<file path="src/rtl/k423_if_fetch_buf.sv">
// k423 instruction-fetch front end.
// Issues sequential fetches with a bounded number in flight, tags each
// in-order response with the PC that requested it, queues the results in a
// small instruction buffer and streams them to ID. A branch flush redirects
// the PC, empties the buffer and marks every in-flight response as stale.
module k423_if_fetch_buf #(
  parameter int                ADDR_W    = 32,
  parameter int                INST_W    = 32,
  parameter int                OSTD_N    = 2,
  parameter int                BUF_DEPTH = 4,
  parameter logic [ADDR_W-1:0] RST_PC    = ADDR_W'(32'h8000_0000)
) (
  input  logic              clk_i,
  input  logic              rst_n_i,
  input  logic              pcu_stall_i,
  input  logic              pcu_flush_i,
  input  logic [ADDR_W-1:0] flush_pc_i,
  output logic              if_mem_req_vld_o,
  output logic              if_mem_req_wen_o,
  output logic [ADDR_W-1:0] if_mem_req_addr_o,
  output logic [INST_W-1:0] if_mem_req_wdata_o,
  input  logic              if_mem_req_rdy_i,
  input  logic              if_mem_rsp_vld_i,
  input  logic [INST_W-1:0] if_mem_rsp_rdata_i,
  output logic              if_stage_vld_o,
  input  logic              id_stage_rdy_i,
  output logic [ADDR_W-1:0] if_pc_o,
  output logic [INST_W-1:0] if_inst_o
);

  localparam int CNT_W     = $clog2(OSTD_N) + 1;
  localparam int BUF_CNT_W = $clog2(BUF_DEPTH) + 1;
  localparam int TAG_AW    = (OSTD_N > 1) ? $clog2(OSTD_N) : 1;
  localparam int BUF_AW    = (BUF_DEPTH > 1) ? $clog2(BUF_DEPTH) : 1;
  localparam logic [ADDR_W-1:0] PC_INC = ADDR_W'(INST_W / 8);

  logic [ADDR_W-1:0]    pc;
  logic [CNT_W-1:0]     ostd_cnt;
  logic [CNT_W-1:0]     drop_cnt;
  logic [BUF_CNT_W-1:0] buf_cnt;

  logic [TAG_AW-1:0]    tag_wr_ptr;
  logic [TAG_AW-1:0]    tag_rd_ptr;
  logic [ADDR_W-1:0]    tag_mem [OSTD_N];

  logic [BUF_AW-1:0]    buf_head;
  logic [BUF_AW-1:0]    buf_tail;
  logic [ADDR_W-1:0]    buf_pc   [BUF_DEPTH];
  logic [INST_W-1:0]    buf_inst [BUF_DEPTH];

  logic credit;
  logic drop_room;
  logic req_vld;
  logic req_fire;
  logic rsp_fire;
  logic rsp_keep;
  logic out_vld;
  logic out_pop;

  // Pointer advance that also works for depths of one.
  function automatic logic [TAG_AW-1:0] tag_next(input logic [TAG_AW-1:0] p);
    return (int'(p) == OSTD_N - 1) ? '0 : p + TAG_AW'(1);
  endfunction

  function automatic logic [BUF_AW-1:0] buf_next(input logic [BUF_AW-1:0] p);
    return (int'(p) == BUF_DEPTH - 1) ? '0 : p + BUF_AW'(1);
  endfunction

  // Issue/handshake decode; every accepted request already owns a buffer slot.
  always_comb begin
    credit    = ((int'(ostd_cnt) + int'(buf_cnt)) < BUF_DEPTH) && (int'(ostd_cnt) < OSTD_N);
    drop_room = (int'(drop_cnt) + int'(ostd_cnt)) < OSTD_N;
    req_vld   = ~pcu_stall_i & ~pcu_flush_i & credit & drop_room;
    req_fire  = req_vld & if_mem_req_rdy_i;
    rsp_fire  = if_mem_rsp_vld_i & (ostd_cnt != '0);
    rsp_keep  = rsp_fire & (drop_cnt == '0) & ~pcu_flush_i;
    out_vld   = (buf_cnt != '0);
    out_pop   = out_vld & id_stage_rdy_i & ~pcu_flush_i;
  end

  assign if_mem_req_vld_o   = req_vld;
  assign if_mem_req_wen_o   = 1'b0;
  assign if_mem_req_addr_o  = pc;
  assign if_mem_req_wdata_o = '0;

  assign if_stage_vld_o = out_vld;
  assign if_pc_o        = out_vld ? buf_pc[buf_head]   : '0;
  assign if_inst_o      = out_vld ? buf_inst[buf_head] : '0;

  // PC: redirect on flush, otherwise step past each accepted request.
  always_ff @(posedge clk_i or negedge rst_n_i) begin
    if (!rst_n_i) begin
      pc <= RST_PC;
    end else if (pcu_flush_i) begin
      pc <= flush_pc_i;
    end else if (req_fire) begin
      pc <= pc + PC_INC;
    end
  end

  // In-flight count and tag FIFO pointers; the FIFO keeps draining across flushes.
  always_ff @(posedge clk_i or negedge rst_n_i) begin
    if (!rst_n_i) begin
      ostd_cnt   <= '0;
      tag_wr_ptr <= '0;
      tag_rd_ptr <= '0;
    end else begin
      case ({req_fire, rsp_fire})
        2'b10:   ostd_cnt <= ostd_cnt + CNT_W'(1);
        2'b01:   ostd_cnt <= ostd_cnt - CNT_W'(1);
        default: ostd_cnt <= ostd_cnt;
      endcase
      if (req_fire) tag_wr_ptr <= tag_next(tag_wr_ptr);
      if (rsp_fire) tag_rd_ptr <= tag_next(tag_rd_ptr);
    end
  end

  // Stale-response count. Responses already marked stale are a subset of
  // ostd_cnt, so after a flush everything still in flight is stale; this keeps
  // back-to-back flushes from counting the same response twice.
  always_ff @(posedge clk_i or negedge rst_n_i) begin
    if (!rst_n_i) begin
      drop_cnt <= '0;
    end else if (pcu_flush_i) begin
      drop_cnt <= drop_cnt + (ostd_cnt - drop_cnt) - (rsp_fire ? CNT_W'(1) : CNT_W'(0));
    end else if (rsp_fire && (drop_cnt != '0)) begin
      drop_cnt <= drop_cnt - CNT_W'(1);
    end
  end

  // Instruction buffer control: flush empties it, otherwise push/pop together.
  always_ff @(posedge clk_i or negedge rst_n_i) begin
    if (!rst_n_i) begin
      buf_head <= '0;
      buf_tail <= '0;
      buf_cnt  <= '0;
    end else if (pcu_flush_i) begin
      buf_head <= '0;
      buf_tail <= '0;
      buf_cnt  <= '0;
    end else begin
      if (rsp_keep) buf_tail <= buf_next(buf_tail);
      if (out_pop)  buf_head <= buf_next(buf_head);
      case ({rsp_keep, out_pop})
        2'b10:   buf_cnt <= buf_cnt + BUF_CNT_W'(1);
        2'b01:   buf_cnt <= buf_cnt - BUF_CNT_W'(1);
        default: buf_cnt <= buf_cnt;
      endcase
    end
  end

  // Storage arrays; contents are only observed through valid pointers.
  always_ff @(posedge clk_i) begin
    if (req_fire) tag_mem[tag_wr_ptr] <= pc;
    if (rsp_keep) begin
      buf_pc[buf_tail]   <= tag_mem[tag_rd_ptr];
      buf_inst[buf_tail] <= if_mem_rsp_rdata_i;
    end
  end

  // A response with nothing outstanding is a memory protocol violation.
  rsp_without_req: assert property (@(posedge clk_i) disable iff (!rst_n_i)
    !(if_mem_rsp_vld_i && (ostd_cnt == '0)))
    else $error("k423_if_fetch_buf: response with no request outstanding");

endmodule

</file>
<file path="config.mk">
export PLATFORM = ihp-sg13g2
export DESIGN_NAME = k423_if_fetch_buf
export DESIGN_NICKNAME = d
export VERILOG_FILES = /design/src/rtl/k423_if_fetch_buf.sv
export SDC_FILE = /design/constraint.sdc
export NUM_CORES = 1
export LEC_CHECK = 0
export ABC_AREA = 1
export BUFFER_PORTS_ARGS = -buffer_cell sg13g2_buf_2
export CORE_MARGIN = 20
export CORE_UTILIZATION = 40
export DETAILED_ROUTE_END_ITERATION = 6
export GPL_TIMING_DRIVEN = 0
export PLACE_DENSITY = 0.59
export SETUP_SLACK_MARGIN = 0.15
export SYNTH_ARGS = -nofsm -noshare
export SYNTH_HDL_FRONTEND = slang
export SYNTH_SLANG_ARGS = --single-unit
</file>
<file path="constraint.sdc">
create_clock -name clk_i -period 2.86 [get_ports clk_i]
set_clock_uncertainty 0.2 [all_clocks]
set_input_delay 0.715 -clock clk_i [delete_from_list [all_inputs] [get_ports clk_i]]
set_output_delay 0.715 -clock clk_i [all_outputs]
set_load 0.02 [all_outputs]
</file>
==> results of run 1 <==
sequential cells by signal, summed over array words and instances, names as in the netlist:
register and cells:
buf_tail 2, tag_rd_ptr 1, drop_cnt 2, buf_head 2, buf_inst 128, buf_cnt 3
ostd_cnt 2, if_mem_req_addr_o 32, buf_pc 128, tag_mem 64, tag_wr_ptr 1
synth_stat cells:
cell type  number
a21oi_1       298
a221oi_1        1
a22oi_1        26
and2_1          1
and3_1          1
buf_1         170
buf_2           1
buf_4           5
buf_8           1
dfrbpq_1      365
inv_1         241
inv_2           4
inv_4           1
nand2_1       313
nand2_2         1
nand2b_1       70
nand3_1        58
nand3b_1        1
nand4_1         5
nor2_1        112
nor3_1          4
nor3_2          5
nor4_1          1
o21ai_1       350
tiehi           1
tielo           1
xnor2_1        12
cells by family (layout without fill, tap and decap cells):
| group | after synthesis | in the layout |
|---|---|---|
| compound gates | 675 | 675 |
| simple gates | 572 | 572 |
| buf+inv | 423 | 871 |
| flops | 365 | 365 |
| xor+xnor | 12 | 12 |
| other cells | 2 | 353 |
worst max-delay path, delay by kind of cell (launching register included):
kind	cells	cell delay (ns)
buf+inv	26	1.77
flops	1	0.19
simple gates	5	0.44
compound gates	1	0.10
stage by stage:
stage	setup WS [ns]	cells	TNS, ns
global route	-0.106	2848	-1.12
finish	0.0521	2848	0
CTS	0.149	2822	0
global placement	-0.137	2567	-0.396
floorplan	0.242	2400	0
detailed placement	-0.250	2708	-17.17
layout make-up:
cell class / instances / area (µm²)
fillers: 4552 / 37200
clock buffers: 58 / 2610
multi-input cells: 1259 / 10900
tie cells: 353 / 2560
flip-flops and latches: 365 / 17900
plain buffers: 177 / 1350
repair buffers: 390 / 3320
inverters: 246 / 1360
power breakdown:
part | total, mW | internal (mW) | switching (mW)
logic | 4.04 | 1.38 | 2.65
registers | 8.66 | 8.31 | 0.354
clock network | 4.47 | 2.92 | 1.54
total | 17.2 | 12.6 | 4.55
repair_timing:
item / CTS / global route
pin swaps: 9 / 18
endpoints found under the setup margin: 96 / 132
hold buffers: 0 / 0
resized for setup: 23 / 61
setup buffers: 56 / 26
layer usage:
layer	share of wire (%)	GRT usage [%]
Metal2	51	22.9
Metal4	3.5	0.146
Metal3	45	15.7
Metal5	0.059	0
worst max-delay path by stage:
| stage | from | endpoint | slack [ns] | cells after the start |
|---|---|---|---|---|
| after floorplan | if_mem_req_addr_o[2] | if_mem_req_addr_o[31] | 0.24 | 19 |
| after global placement | if_mem_req_addr_o[2] | if_mem_req_addr_o[31] | -0.14 | 19 |
| after detailed placement | if_mem_req_addr_o[2] | if_mem_req_addr_o[31] | -0.25 | 19 |
| after CTS | buf_head[0] | if_pc_o[0] | 0.15 | 9 |
| after global routing | if_mem_req_addr_o[2] | if_mem_req_addr_o[27] | -0.11 | 24 |
| final | if_mem_req_addr_o[2] | if_mem_req_addr_o[9] | 0.05 | 32 |
==> flow_summary.json, run 1 <==
{
  "dr_wl_metal4_mm": 2.63,
  "synth-simple-area-share_pct": 14.2,
  "clk_pin_slew_ns": 0.03,
  "dieArea_um2": 103000,
  "reg2reg_from": "if_mem_req_addr_o[2]",
  "fmax_ghz": 0.356,
  "die_x_um": 320,
  "status": "finished clean",
  "detail_route.wl_per_cell_um": 26.6,
  "vias": 15646,
  "gp_congestion": 0.540,
  "via_per_inst": 5.49,
  "muxShareOfSynthArea_pct": 0,
  "cp-start-kind": "register",
  "reg2regPathDepth": 32,
  "synth_comb_area_leader": "compound AO/OA/AOI/OAI gates",
  "setup_viol": 0,
  "initial_core_util_pct": 40.7,
  "die_h_um": 320,
  "ir_drop_v": 0.00796,
  "drt-pass1-iter-count": 4,
  "hold_class": "register to register",
  "yosysUniqueCellTypes": 27,
  "holdWs_ns": 0.0848,
  "synth_area_leader_cell": "dfrbpq_1",
  "slew_headroom_pct": 88.0,
  "hold_viol_final": 0,
  "holdCritStartpoint": "buf_inst[0][23]",
  "drtAntennaViolNets": 0,
  "numCtsBuffers": 55,
  "fin_area_um2": 40000,
  "yosys_warnings": 1,
  "power_density_nw_per_um2": 429,
  "grt_pass1_vias": 16287,
  "drv_cap": 0,
  "power_leakage_nw": 2520,
  "netlist_area_um2": 31400,
  "tightest_slew_ns": 0.301,
  "cp_data_arrival_time_ns": 2.76,
  "fin_util_pct": 51.8,
  "whs_path_depth": 2,
  "cts_root_buf": "buf_16",
  "crit_top_cell": "buf_1",
  "placed_area_um2": 36500,
  "min_period_ns": 2.81,
  "regToRegEndpoint": "if_mem_req_addr_o[9]",
  "synth_xor_area_share_pct": 0.555,
  "crit_path_end_kind": "register",
  "diodes": 0,
  "grt_max_degree": 9,
  "drv_fanout": 0,
  "crit_path_top_delay_cell": "dfrbpq_2",
  "coreArea_um2": 77200,
  "post-route-drc-count": 0,
  "holdPathEnd": "buf_inst[0][23]",
  "mostFrequentLayoutCell": "dfrbpq_1",
  "well_tap_count": 0,
  "dp_hpwl_mm": 59.3,
  "synth_top_area_share_pct": 56.9,
  "cp.required_ns": 2.81,
  "syn_inst": 2049,
  "fin_crit_sh_pct": 98.2,
  "metal2_length_mm": 38.9,
  "grt_usage_pct": 9.51,
  "portBuffers": 167,
  "synth_compound_area_share_pct": 19.7,
  "wirelength_mm": 75.8,
  "path_class": "register to register",
  "total_power_mw": 17.2,
  "drive_gt1_share_pct": 11.0,
  "cp_max_fo": 4,
  "core.rowCount": 73,
  "cts_buffer_depth": 3,
  "final_cell_mix": "dfrbpq_1, o21ai_1, buf_1, tiehi, nand2_1",
  "synth-seq-cells": 365,
  "area.growth.synth_to_final_pct": 27.3,
  "r2r_slack_ns": 0.05,
  "antenna_found_initial": 0,
  "avgSynthCellArea_um2": 15.3,
  "drv_slew": 0,
  "rsz0062_at_grt": "true",
  "io_pins": 202,
  "clock_latency_ns": 0.28,
  "final_nets": 2918,
  "synthTopCellsByArea": "dfrbpq_1, o21ai_1, a21oi_1, nand2_1, inv_1",
  "grt_first_pass_wirelength_mm": 114,
  "cts.sinks": 365,
  "overflow": 0,
  "h-tree-depth": 3,
  "wl_metal3_mm": 34.2,
  "ys_seq_area_share_pct": 56.9,
  "cts_tree": "done",
  "drt-initial-drc-count": 654,
  "cp_slowest_stage_delay_ns": 0.19
}
No activity file was read; power rests on OpenSTA's default activity.
==> inputs of run 2 (changes only) <==
REMOVE_ABC_BUFFERS = 1   (was unset)
clock period = 2.8 ns   (was 2.86 ns; I/O delays follow)
==> run 2 against run 1 <==
  * The run now ends with setup timing unresolved
  * Critical endpoint is now if_mem_req_addr_o[16]
  * Clock power is 2% higher
  * Core utilization is 0.60 points lower
  * Die area stayed put
  * First-iteration DRC count is 11% higher
  * Total power is 2.1% higher
  * Highest routed layer unchanged
  * Sequential cell count stayed put
  * Setup slack worse by 0.19 ns
  * Sequential power is 2.3% higher
  * Critical path depth is 3 lower
  * Non-clock buffer count is 109 lower
  * Global-route usage is 0.15 points lower
  * Cell count is 3.8% lower
==> flow_summary.json, run 2 (same netlist as run 1, synthesis figures left out) <==
{
  "status": "complete, but fails checks",
  "failed_checks": "setup timing",
  "well_tap_count": 0,
  "gp_congestion": 0.539,
  "grt_max_degree": 9,
  "antenna_found_initial": 0,
  "final_cell_mix": "dfrbpq_1, o21ai_1, tiehi, nand2_1, a21oi_1",
  "post-route-drc-count": 0,
  "drv_fanout": 0,
  "ir_drop_v": 0.0260,
  "regToRegEndpoint": "if_mem_req_addr_o[16]",
  "crit_path_top_delay_cell": "dfrbpq_2",
  "cp_max_fo": 3,
  "holdWs_ns": 0.0838,
  "hold_class": "register to register",
  "drtAntennaViolNets": 0,
  "cts.sinks": 365,
  "die_h_um": 320,
  "cp_slowest_stage_delay_ns": 0.19,
  "drive_gt1_share_pct": 13.7,
  "slew_headroom_pct": 88.0,
  "endpoint": "if_mem_req_addr_o[16]",
  "clk_pin_slew_ns": 0.03,
  "coreArea_um2": 77200,
  "min_period_ns": 2.94,
  "io_pins": 202,
  "fmax_ghz": 0.340,
  "path_class": "register to register",
  "cts_buffer_depth": 3,
  "fin_util_pct": 51.2,
  "cp_data_arrival_time_ns": 2.88,
  "cp.required_ns": 2.74,
  "portBuffers": 168,
  "crit_path_end_kind": "register",
  "dieArea_um2": 103000,
  "wirelength_mm": 74.6,
  "grt_usage_pct": 9.36,
  "power_leakage_nw": 2570,
  "pre_cts_ws_ns": -1.39,
  "via_per_inst": 5.55,
  "reg2regPathDepth": 29,
  "hold_viol_final": 0,
  "drt-pass1-iter-count": 5,
  "diodes": 0,
  "placed_cells": 2619,
  "p_seq_share_pct": 50.6,
  "cp-start-kind": "register",
  "r2r_slack_ns": -0.14,
  "total_power_mw": 17.5,
  "final_nets": 2809,
  "reg2reg_from": "if_mem_req_addr_o[2]",
  "core.rowCount": 73,
  "fin_ws_ns": -0.137,
  "p_comb_share_pct": 23.4,
  "dp_hpwl_mm": 56.1,
  "grt_first_pass_wirelength_mm": 111,
  "drv_slew": 0,
  "die_x_um": 320,
  "fin_area_um2": 39500,
  "p_sw_share_pct": 26.3,
  "clock_latency_ns": 0.28,
  "placed_area_um2": 35800,
  "h-tree-depth": 3,
  "fin_crit_sh_pct": 105,
  "crit_start": "if_mem_req_addr_o[2]",
  "switching_power_mw": 4.60,
  "fill_cells": 4495,
  "vias": 15191,
  "tightest_slew_ns": 0.301,
  "grt_pass1_vias": 15500,
  "final_cells": 2739,
  "reg_top3": "buf_inst: 128 flops, buf_pc: 128 flops, tag_mem: 64 flops",
  "drv_cap": 0,
  "cts_root_buf": "buf_16",
  "clkPwrFrac_pct": 26.1,
  "tns_ns": -0.396,
  "rsz0062_at_grt": "true",
  "initial_core_util_pct": 40.7,
  "cts_tree": "done",
  "area.growth.synth_to_final_pct": 25.9,
  "setup_viol": 6,
  "drt-initial-drc-count": 727,
  "mostFrequentLayoutCell": "dfrbpq_1",
  "overflow": 0,
  "detail_route.wl_per_cell_um": 27.3,
  "crit_top_cell": "buf_1",
  "p_int_mw": 12.9,
  "numCtsBuffers": 55,
  "power_density_nw_per_um2": 443
}
## run 2: cell type report
cell class                      count  area, µm²  area share, %
Clock buffer                       58       2610           6.60
Multi-Input combinational cell   1259      10900           27.6
Inverter                          246       1360           3.44
Sequential cell                   365      17900           45.3
Timing Repair Buffer              458       4220           10.7
Tie cell                          353       2560           6.48
## run 2: worst min path at each step
stage / startpoint / endpoint / depth (start not counted)
floorplan: buf_inst[0][0] / buf_inst[0][0] / 2
detailed placement: buf_inst[0][19] / buf_inst[0][19] / 2
global route: buf_inst[0][28] / buf_inst[0][28] / 2
CTS: buf_inst[0][19] / buf_inst[0][19] / 2
finish: buf_inst[0][19] / buf_inst[0][19] / 2
global placement: buf_inst[0][6] / buf_inst[0][6] / 2
## run 2: worst max-delay path, delay by kind of cell, from the launching register on
family / cells / cell delay, ns
buffers and inverters: 21 / 1.52
and+or+nand+nor: 6 / 0.69
AOI/OAI and AO/OA: 2 / 0.20
DFF: 1 / 0.19
## run 2: power groups by stage
stage / registers [mW] / logic, mW / clock network (mW)
after floorplan: 8.91 / 2.27 / 0
after global placement: 9.05 / 3.83 / 0
after detailed placement: 8.90 / 3.99 / 0
after CTS: 8.85 / 4.10 / 4.61
after global routing: 8.93 / 4.60 / 4.79
final: 8.86 / 4.10 / 4.57
## run 2: repair_timing
action / CTS / global route
setup buffers: 55 / 7
pin swaps: 16 / 19
endpoints found under the setup margin: 401 / 222
hold buffers: 0 / 0
resized for setup: 110 / 79
## run 2: metal layers
| metal | vias up | routed length, µm | GRT usage (%) |
|---|---|---|---|
| Metal5 | - | 10 | 0 |
| Metal4 | 2 | 1720 | 0.0458 |
| Metal3 | 270 | 35000 | 16.0 |
| Metal2 | 6935 | 37900 | 21.9 |
| Metal1 | 7984 | - | - |
